==> src/rtl/cache_pkg.sv <==
// Shared types and address-split helpers for the data-cache responder.
// Helpers return 32-bit fields; callers size-cast to their own widths.
package cache_pkg;

    localparam int WORD_BYTES = 4;

    typedef enum logic [1:0] {
        IDLE,
        REFILL,
        WRITE
    } dc_state_t;

    function automatic logic [31:0] off_of(
        input logic [31:0] addr,
        input int          off_w
    );
        return (addr >> 2) & ((32'd1 << off_w) - 32'd1);
    endfunction

    function automatic logic [31:0] idx_of(
        input logic [31:0] addr,
        input int          off_w,
        input int          idx_w
    );
        return (addr >> (2 + off_w)) & ((32'd1 << idx_w) - 32'd1);
    endfunction

    function automatic logic [31:0] tag_of(
        input logic [31:0] addr,
        input int          off_w,
        input int          idx_w
    );
        return addr >> (2 + off_w + idx_w);
    endfunction

endpackage

==> src/rtl/dcache_tag_array.sv <==
// Valid + tag storage for the direct-mapped data cache.
// Valid bits clear on reset; tags are left as-is.
module dcache_tag_array #(
    parameter int LINES = 16,
    parameter int IDX_W = 4,
    parameter int TAG_W = 24
) (
    input  logic             clk,
    input  logic             rst,
    input  logic [IDX_W-1:0] lk_idx,
    input  logic [TAG_W-1:0] lk_tag,
    output logic             hit,
    input  logic             we,
    input  logic             wr_valid,
    input  logic [IDX_W-1:0] wr_idx,
    input  logic [TAG_W-1:0] wr_tag
);

    logic [LINES-1:0] valid;
    logic [TAG_W-1:0] tags [0:LINES-1];

    always_ff @(posedge clk) begin
        if (rst) begin
            valid <= '0;
        end else if (we) begin
            valid[wr_idx] <= wr_valid;
        end
    end

    always_ff @(posedge clk) begin
        if (!rst && we) begin
            tags[wr_idx] <= wr_tag;
        end
    end

    assign hit = valid[lk_idx] && (tags[lk_idx] == lk_tag);

endmodule

==> src/rtl/dcache_responder.sv <==
// Direct-mapped, write-through, no-write-allocate data cache
// between the core's dCache port and a req/ack word memory.
module dcache_responder
    import cache_pkg::*;
#(
    parameter int LINES          = 16,
    parameter int WORDS_PER_LINE = 4,
    parameter int ADDR_W         = 32
) (
    input  logic              clk,
    input  logic              rst,
    input  logic [ADDR_W-1:0] dCacheAddr,
    input  logic              dCacheReadEn,
    input  logic              dCacheWriteEn,
    input  logic [31:0]       dCacheWriteData,
    output logic [31:0]       dCacheReadData,
    output logic              dCacheStall,
    output logic              memReq,
    output logic              memWe,
    output logic [ADDR_W-1:0] memAddr,
    output logic [31:0]       memWriteData,
    input  logic              memAck,
    input  logic [31:0]       memReadData
);

    localparam int OFF_W = $clog2(WORDS_PER_LINE);
    localparam int IDX_W = $clog2(LINES);
    localparam int TAG_W = ADDR_W - 2 - OFF_W - IDX_W;
    localparam logic [OFF_W-1:0] LAST = OFF_W'(WORDS_PER_LINE - 1);

    dc_state_t         state;
    logic [OFF_W-1:0]  beat;
    logic [OFF_W-1:0]  beat_nxt;
    logic [31:0]       rdata_q;
    logic [31:0]       data_arr [0:LINES-1][0:WORDS_PER_LINE-1];

    logic [ADDR_W-1:0] lk_addr;
    logic [OFF_W-1:0]  lk_off;
    logic [IDX_W-1:0]  lk_idx;
    logic [TAG_W-1:0]  lk_tag;
    logic              hit;
    logic              rd_req;
    logic              rd_hit;
    logic              rd_miss;
    logic              tag_we;
    logic [31:0]       hit_data;

    // Outside IDLE the lookup follows the in-flight memory address.
    assign lk_addr  = (state == IDLE) ? dCacheAddr : memAddr;
    assign lk_off   = OFF_W'(off_of(lk_addr, OFF_W));
    assign lk_idx   = IDX_W'(idx_of(lk_addr, OFF_W, IDX_W));
    assign lk_tag   = TAG_W'(tag_of(lk_addr, OFF_W, IDX_W));
    assign beat_nxt = beat + 1'b1;

    assign rd_req   = (state == IDLE) && dCacheReadEn && !dCacheWriteEn;
    assign rd_hit   = rd_req && hit;
    assign rd_miss  = rd_req && !hit;
    assign hit_data = data_arr[lk_idx][lk_off];

    assign tag_we = rd_miss ||
                    ((state == REFILL) && memAck && (beat == LAST));

    dcache_tag_array #(
        .LINES (LINES),
        .IDX_W (IDX_W),
        .TAG_W (TAG_W)
    ) u_tags (
        .clk      (clk),
        .rst      (rst),
        .lk_idx   (lk_idx),
        .lk_tag   (lk_tag),
        .hit      (hit),
        .we       (tag_we),
        .wr_valid (state == REFILL),
        .wr_idx   (lk_idx),
        .wr_tag   (lk_tag)
    );

    assign dCacheReadData = rd_hit ? hit_data : rdata_q;

    always_comb begin
        dCacheStall = 1'b1;
        unique case (1'b1)
            (state == IDLE):   dCacheStall = dCacheWriteEn || rd_miss;
            (state == REFILL): dCacheStall = 1'b1;
            (state == WRITE):  dCacheStall = !memAck;
            default:           dCacheStall = 1'b1;
        endcase
    end

    always_ff @(posedge clk) begin
        if (rst) begin
            state        <= IDLE;
            beat         <= '0;
            memReq       <= 1'b0;
            memWe        <= 1'b0;
            memAddr      <= '0;
            memWriteData <= '0;
            rdata_q      <= '0;
        end else begin
            unique case (state)
                IDLE: begin
                    if (dCacheWriteEn) begin
                        state        <= WRITE;
                        memReq       <= 1'b1;
                        memWe        <= 1'b1;
                        memAddr      <= {dCacheAddr[ADDR_W-1:2], 2'b00};
                        memWriteData <= dCacheWriteData;
                    end else if (rd_hit) begin
                        rdata_q <= hit_data;
                    end else if (rd_miss) begin
                        state   <= REFILL;
                        beat    <= '0;
                        memReq  <= 1'b1;
                        memWe   <= 1'b0;
                        memAddr <= {dCacheAddr[ADDR_W-1:2+OFF_W],
                                    {(OFF_W+2){1'b0}}};
                    end
                end
                REFILL: begin
                    if (memAck) begin
                        if (beat == LAST) begin
                            state  <= IDLE;
                            memReq <= 1'b0;
                        end else begin
                            beat    <= beat_nxt;
                            memAddr <= {memAddr[ADDR_W-1:2+OFF_W],
                                        beat_nxt, 2'b00};
                        end
                    end
                end
                WRITE: begin
                    if (memAck) begin
                        state  <= IDLE;
                        memReq <= 1'b0;
                        memWe  <= 1'b0;
                    end
                end
                default: state <= IDLE;
            endcase
        end
    end

    // Refill beats fill the line; write-through only touches resident lines.
    always_ff @(posedge clk) begin
        if (!rst) begin
            if ((state == REFILL) && memAck) begin
                data_arr[lk_idx][beat] <= memReadData;
            end
            if ((state == WRITE) && memAck && hit) begin
                data_arr[lk_idx][lk_off] <= memWriteData;
            end
        end
    end

endmodule

==> config.mk <==
export PLATFORM = ihp-sg13g2
export DESIGN_NAME = dcache_responder
export DESIGN_NICKNAME = d
export VERILOG_FILES = /design/src/rtl/cache_pkg.sv /design/src/rtl/dcache_tag_array.sv /design/src/rtl/dcache_responder.sv
export SDC_FILE = /design/constraint.sdc
export NUM_CORES = 2
export LEC_CHECK = 0
export BUFFER_PORTS_ARGS = -buffer_cell sg13g2_buf_4
export CORE_MARGIN = 25
export CORE_UTILIZATION = 51
export CTS_BUF_LIST = sg13g2_buf_4 sg13g2_buf_8 sg13g2_buf_16
export CTS_CLUSTER_DIAMETER = 60
export DETAILED_ROUTE_END_ITERATION = 16
export PLACE_DENSITY = 0.7
export RECOVER_POWER = 100
export SKIP_LAST_GASP = 1
export SYNTH_ARGS = -nofsm -noshare
export SYNTH_HDL_FRONTEND = slang
export SYNTH_SLANG_ARGS = --single-unit
==> constraint.sdc <==
create_clock -name clk -period 8.3 [get_ports clk]
set_input_delay 1.66 -clock clk [delete_from_list [all_inputs] [get_ports clk]]
set_output_delay 1.66 -clock clk [all_outputs]
set_load 0.02 [all_outputs]
# Word-level counts from Yosys, hierarchy flattened
# Memories as Yosys holds them, arrays and structs flattened.
# Index checks and enable logic that the tools add are counted.
# word_totals
elab_cells	377
output_inout_bits	99
in_bits	101
memories	2
ff_bits	118
mem_bits_rw	2432
# op_classes
add_sub_neg	1
n_eq_ne	14
muxes	181
n_lt_le_gt_ge	6
bitwise	132
reduce_logical	32
# memory_table
name	words	word_bits	read_ports	rd_clocked_by_memory_dff	write_ports	line_no	text
data_arr	16	128	1	0	1	dcache_responder.sv:35	logic [31:0] data_arr [0:LINES-1][0:WORDS_PER_LINE-1];
u_tags.tags	16	24	1	0	1	dcache_tag_array.sv:20	logic [TAG_W-1:0] tags [0:LINES-1];
# ops
cell	n
2-to-1 mux 32 bit	9
2-to-1 mux 128 bit	2
2-to-1 mux 1 bit	145
demux 32 bit (select 2 bit)	2
bitwise OR 1 bit	128
binary-select mux 32 bit (select 2 bit)	1
one-hot mux 32 bit (2 select lines)	1
equality test 24 bit	1
2-to-1 mux 2 bit	11
bitwise mux 16 bit	1
inequality test 2 bit (second input constant)	8
logical AND 1 bit	13
AND reduction 6 bit	2
AND reduction 5 bit	2
2-to-1 mux 4 bit	2
AND reduction 4 bit	2
greater-or-equal comparator 3 bit (second input constant)	2
less-than comparator 3 x 1 -> 1 bit (second input constant)	2
inequality test 3 bit (second input constant)	2
inverter 2 -> 3 bit	2
one-hot mux 2 bit (3 select lines)	1
nonzero test 2 bit	3
less-than comparator 4 x 5 -> 1 bit (second input constant)	1
binary-select mux 1 bit (select 4 bit)	1
14 further kinds	22

# Logic depth before layout (Yosys ltp)
# depth
ltp_word	11
mapped_depth	22
ltp_nobuf	11

# Modules after synthesis
# A second synthesis with hierarchy kept.
# unflattened
cells_unflattened	10828
area_unflattened_um2	230098.4
# by_module_without_submodules
module	area_each_um2	n_inst	cells_each	seq_area_each_um2
dcache_responder	194810.6	1	9518	105227.9
dcache_tag_array	35287.8	1	1310	19595.5

# Least setup slack after synthesis
# OpenSTA, ideal clock, no wires.
# synth_path
kind	input to output
from	input port dCacheAddr[4]
to	output port dCacheStall
required_ns	6.640
stages	17
t_arrival_ns	3.537
slack_ns	3.103
n_path_buf	7
path_cell_list	buf_4 > nor2b_1 > mux2_2 > buf_16 > buf_16 > a22oi_1 > a21oi_1 > nor4_1 > xnor2_1 > nor4_2 > and4_1 > buf_4 > buf_8 > a21o_1 > buf_2 > buf_4 > nand3b_1
# synth_between
elab_chain_cells	8
elab_cells_between_ends	10
classes_between	eq/ne (1); mux (4); reduce/logical (4); memory (1)
# synth_lines
element	line_no	text
start: declaration	dcache_responder.sv:12	input logic [ADDR_W-1:0] dCacheAddr,
2-to-1 mux 32 bit (*)	dcache_responder.sv:49	assign lk_addr = (state == IDLE) ? dCacheAddr : memAddr;
memory (16 x 24 bit) / binary-select mux 1 bit (select 4 bit) (equally long branches)	--	
equality test 24 bit / 2-to-1 mux 1 bit (equally long branches)	dcache_tag_array.sv:36	assign hit = valid[lk_idx] && (tags[lk_idx] == lk_tag);
logical AND 1 bit (*)	dcache_tag_array.sv:36	
logical NOT 1 bit (*)	dcache_responder.sv:57	assign rd_miss = rd_req && !hit;
logical AND 1 bit (*)	dcache_responder.sv:57	
logical OR 1 bit (*)	dcache_responder.sv:84	(state == IDLE): dCacheStall = dCacheWriteEn || rd_miss;
one-hot mux 1 bit (2 select lines) (*)	dcache_responder.sv:83	unique case (1'b1)
end: declaration	dcache_responder.sv:17	output logic dCacheStall,
# Mark *: on every way between the ends. The rest lies on a longest branch, timed or not. The select of a mux whose other input is x is not followed.

# Final worst setup path
# layout_path
from	input port dCacheAddr[5]
to	output port dCacheReadData[23]
# layout_between
elab_chain_cells	6
elab_cells_between_ends	12
classes_between	eq/ne (1); mux (7); reduce/logical (2); memory (2)
# layout_lines
element	line_no	text
2-to-1 mux 32 bit (*)	dcache_responder.sv:49	
memory (16 x 24 bit), or another cell as far along	--	
equality test 24 bit, or another cell as far along	dcache_tag_array.sv:36	
logical AND 1 bit / 2-to-1 mux 32 bit (equally long branches)	dcache_tag_array.sv:36, dcache_responder.sv:58	
logical AND 1 bit / 2-to-1 mux 32 bit (equally long branches)	dcache_responder.sv:56, dcache_responder.sv:58	
2-to-1 mux 32 bit (*)	--	
end: declaration	dcache_responder.sv:16	output logic [31:0] dCacheReadData,
# Marked as above.

==> reports/qor.log <==
INFO  run_status     result_of_the_run=finished, violations left
INFO  run_status     violations_in_the_final_reports=fanout limit
INFO  route          metal2_routed_length=258000um
INFO  grt            grt.overflow.total=0
INFO  timing         fanout_violations=2
INFO  worst_setup_path critical_path_arrival=5.52ns
INFO  clock_tree     clock_tree.htree_level_count=6
INFO  power_and_ir_drop leakage_power=12800nW
INFO  grt            number_of_antenna_violations_at_the_first_check_in_global_routing=5
INFO  grt            grt_first_pass_wirelength=796000um
INFO  timing         grt_setup_unrepaired=false
INFO  floorplanning  floorplan.core_area=429000um2
INFO  power_and_ir_drop ir_drop=4.50mV
INFO  timing         finalMaxSlewViolations=0
INFO  timing         final-hold-violation-count=0
INFO  route          wire_per_inst=37.3um
INFO  floorplanning  effective_utilization_at_floorplan=0.513
INFO  route          detailroute.wirelength.metal3=253000um
INFO  clock_tree     cts.sink_count=2548
INFO  power_and_ir_drop total_power=30.7mW
INFO  cells_and_area seqCellArea=125000um2
INFO  worst_setup_path setup.worst_path.start_class=input port
INFO  worst_setup_path timing.setup.critical_path_class=in2out
INFO  worst_hold_path worst_hold_path_type=reg2reg
INFO  cells_and_area final_cell_mix=sg13g2_a22oi_1 (3272), sg13g2_dfrbpq_1 (2548), sg13g2_tiehi (2548)
INFO  logic_synthesis syn_area_per_cell=19.1um2
INFO  cells_and_area share_of_the_core_filled_with_cells=0.584
INFO  timing         max_slew.worst_pin.slew=1.15ns
INFO  clock_tree     cts-hold-fix-buffers=0
INFO  clock_tree     cts_tree=built
INFO  clock_tree     clk_pin_slew_worst_paths=0.02ns
INFO  logic_synthesis synth_sequential_area_ratio=0.568
INFO  floorplanning  core.rowCount=173
INFO  floorplanning  chipWidth=707um
INFO  worst_setup_path worstPathCellList=buf_1 > nor2b_1 > mux2_1 > buf_1 > buf_1 > buf_1 > buf_1 > a22oi_1 > a21oi_1 > nor4_1 > xnor2_1 > nor4_1 > nand4_1 > nor3_1 > buf_4 > buf_1 > mux2_1 > buf_1
INFO  worst_hold_path min_path_cells=2
INFO  route          wl=559000um
INFO  clock_tree     cts-root-buf=sg13g2_buf_16
INFO  logic_synthesis postSynthRegisterBits=2548
INFO  placed_design  finalWeightedCongestion=0.508
INFO  grt            via_count_of_the_first_global_routing_pass=95.8k
INFO  logic_synthesis yosysWarningCount=1
INFO  timing         setup-violations-final=0
INFO  worst_setup_path cp-end-kind=primary output
INFO  route          dr_wl_metal4=44800um
INFO  timing         slew_headroom=0.541
INFO  timing         finalSetupTns=0ns
INFO  worst_setup_path worst-r2r-cell-count=21
INFO  placed_design  buffer_ports.inserted=195
INFO  route          routed_via_density=6.57
INFO  floorplanning  die_area=499000um2
INFO  worst_setup_path timing.critical_path.depth=18
INFO  cells_and_area post_route_cells_drive_above_1_share=0.0437
INFO  timing         worst_clock_skew=0.0216ns
INFO  clock_tree     tritoncts.num_buffers=428
INFO  timing         fin_hold_ws=0.282ns
INFO  clock_tree     post_cts_resize_count=0
INFO  cells_and_area most_frequent_standard_cell_in_the_layout_excluding_fill_and_tap_cells=sg13g2_a22oi_1
INFO  worst_setup_path cp_top_family=buffers and inverters
INFO  timing         timing.final.crit_share=0.865
INFO  cells_and_area post-route-cell-area=250000um2
INFO  route          remaining_drc_errors=0
INFO  worst_setup_path worst_ep_required=6.64ns
INFO  placed_design  dpl_cell_area=229000um2
INFO  logic_synthesis synth.lib_cells_used.distinct=40
INFO  grt            pin_count_of_the_biggest_net_entering_global_routing=17
INFO  route          iteration_0_drc_count_of_the_detailed_router=8316
INFO  clock_tree     cts_buffer_depth=4
INFO  worst_setup_path slowest_delay=0.42ns
INFO  logic_synthesis postSynth.topFlopCell=sg13g2_dfrbpq_1
INFO  route          drtAntennaViolNets=0
INFO  logic_synthesis synth.cell_area=220000um2
INFO  route          via_count=98.4k
INFO  cells_and_area fillerInstances=21.9k
INFO  timing         fmax=139MHz
INFO  floorplanning  io_pins=200
INFO  power_and_ir_drop power-per-cell-area=123nW/um2
INFO  cells_and_area design.final.nets=14.9k
INFO  floorplanning  nWellTaps=0
INFO  worst_setup_path critical_path.n_buffers_inverters=8
INFO  floorplanning  die-height=707um
INFO  worst_setup_path crit_path_max_fanout=12
INFO  placed_design  place.detailed.hpwl=419000um
INFO  cells_and_area multi_input_comb_area=59800um2
INFO  clock_tree     clock_network_latency_to_the_later_pin_of_the_worst_skew_pair=0.48ns
INFO  cells_and_area area_growth=13.8%
INFO  route          drtPass1Iterations=5
INFO  worst_setup_path crit_path_frequent_cell=sg13g2_buf_1
INFO  grt            groute.usage.overall=0.137
INFO  clock_tree     post_cts.repair.setup_buffers=0
INFO  logic_synthesis postSynthCellCount=11.5k
INFO  job            cap_viol_max_count=0
INFO  timing         final_period_minus_worst_setup_slack=7.18ns
INFO  worst_setup_path slowest_stage_cell_crit_path=sg13g2_nor4_1
## kinds of logic after synthesis
| family | count (synthesis) | synth area share |
|---|---|---|
| buffers and inverters | 3501 | 0.160 |
| and+or+nand+nor | 792 | 0.0335 |
| AOI/OAI and AO/OA | 4188 | 0.200 |
| DFF | 2548 | 0.568 |
| other | 2 | 0.0000660 |
| muxes | 453 | 0.0374 |
| xor gates and xnor gates | 25 | 0.00165 |
## final cells by class
cell class                      instances  area share
Clock buffer                          483      0.0866
Inverter                             2063      0.0448
Multi-Input combinational cell       5458       0.239
Tie cell                             2550      0.0739
Antenna cell                            4   0.0000870
Sequential cell                      2548       0.499
Timing Repair Buffer                 1785      0.0546
Clock inverter                         88     0.00237
## metal layers
layer | vias up | global-route usage | part of all wire
Metal5 | - | 0.000947 | 0.0043
Metal4 | 183 | 0.0120 | 0.080
Metal3 | 4665 | 0.227 | 0.45
Metal2 | 46900 | 0.319 | 0.46
Metal1 | 46600 | - | -
## state kept, by name (all words and copies together) (netlist names)
register      cells
memWe             1
rdata_q          32
u_tags.valid     16
memWriteData     32
data_arr       2048
memAddr          30
memReq            1
state             2
beat              2
u_tags.tags     384
## power by group
part	internal, mW	switching (mW)	total (mW)
registers	15.8	0.175	16.0
clock network	8.41	4.08	12.5
logic	0.688	1.51	2.20
## stage by stage
| step | setup WS, ns | std cells |
|---|---|---|
| CTS | 1.21 | 15000 |
| detailed placement | 1.22 | 14400 |
| floorplan | 3.10 | 14100 |
| finish | 1.12 | 15000 |
| global route | 0.588 | 15000 |
| global placement | 1.29 | 14400 |
## worst reg2reg max path: cells and delay by family, from the launching register on
| kind | cells | stage delay, ns |
|---|---|---|
| AO/OA/AOI/OAI | 4 | 0.89 |
| XOR/XNOR | 1 | 0.12 |
| buffers and inverters | 10 | 2.40 |
| flip-flops | 1 | 0.30 |
| multiplexers | 1 | 0.36 |
| AND/OR/NAND/NOR | 5 | 1.61 |
## Yosys cell counts, types with 3 or more instances
cell,instances,share of area
sg13g2_nor4_1,146,0.0072
sg13g2_buf_8,341,0.037
sg13g2_nor3_1,9,0.00037
sg13g2_a221oi_1,7,0.00046
sg13g2_nand4_1,3,0.00015
sg13g2_nand2b_1,126,0.0052
sg13g2_nor4_2,16,0.0016
sg13g2_mux2_2,3,0.00027
sg13g2_nand3b_1,3,0.00017
sg13g2_buf_2,61,0.0025
sg13g2_nor3_2,5,0.00037
sg13g2_buf_16,175,0.036
sg13g2_a22oi_1,3272,0.16
sg13g2_and3_1,3,0.00017
sg13g2_mux2_1,450,0.037
sg13g2_nand3_1,15,0.00062
sg13g2_or4_1,32,0.0021
sg13g2_and2_1,8,0.00033
sg13g2_xor2_1,12,0.00079
sg13g2_a21o_1,3,0.00017
sg13g2_xnor2_1,13,0.00086
sg13g2_nor2_2,3,0.00015
sg13g2_o21ai_1,204,0.0084
sg13g2_buf_1,699,0.023
sg13g2_or2_1,40,0.0017
sg13g2_nand2_2,14,0.00069
sg13g2_nor2_1,166,0.0055
sg13g2_a21oi_1,700,0.029
sg13g2_nor2b_1,43,0.0018
sg13g2_buf_4,162,0.011
sg13g2_and3_2,4,0.00023
sg13g2_nand2_1,154,0.0051
sg13g2_dfrbpq_1,2548,0.57
sg13g2_inv_1,2063,0.051
## final timing paths
check	start	endpoint	slack, ns
worst min register to register	data_arr[9][66]	data_arr[9][66]	0.28
worst max register to register	state[1]	data_arr[9][19]	2.50
worst max-delay path	dCacheAddr[5]	dCacheReadData[23]	1.12
worst min-delay path	data_arr[9][66]	data_arr[9][66]	0.28
Note: power is estimated with default switching activity, not from simulation.
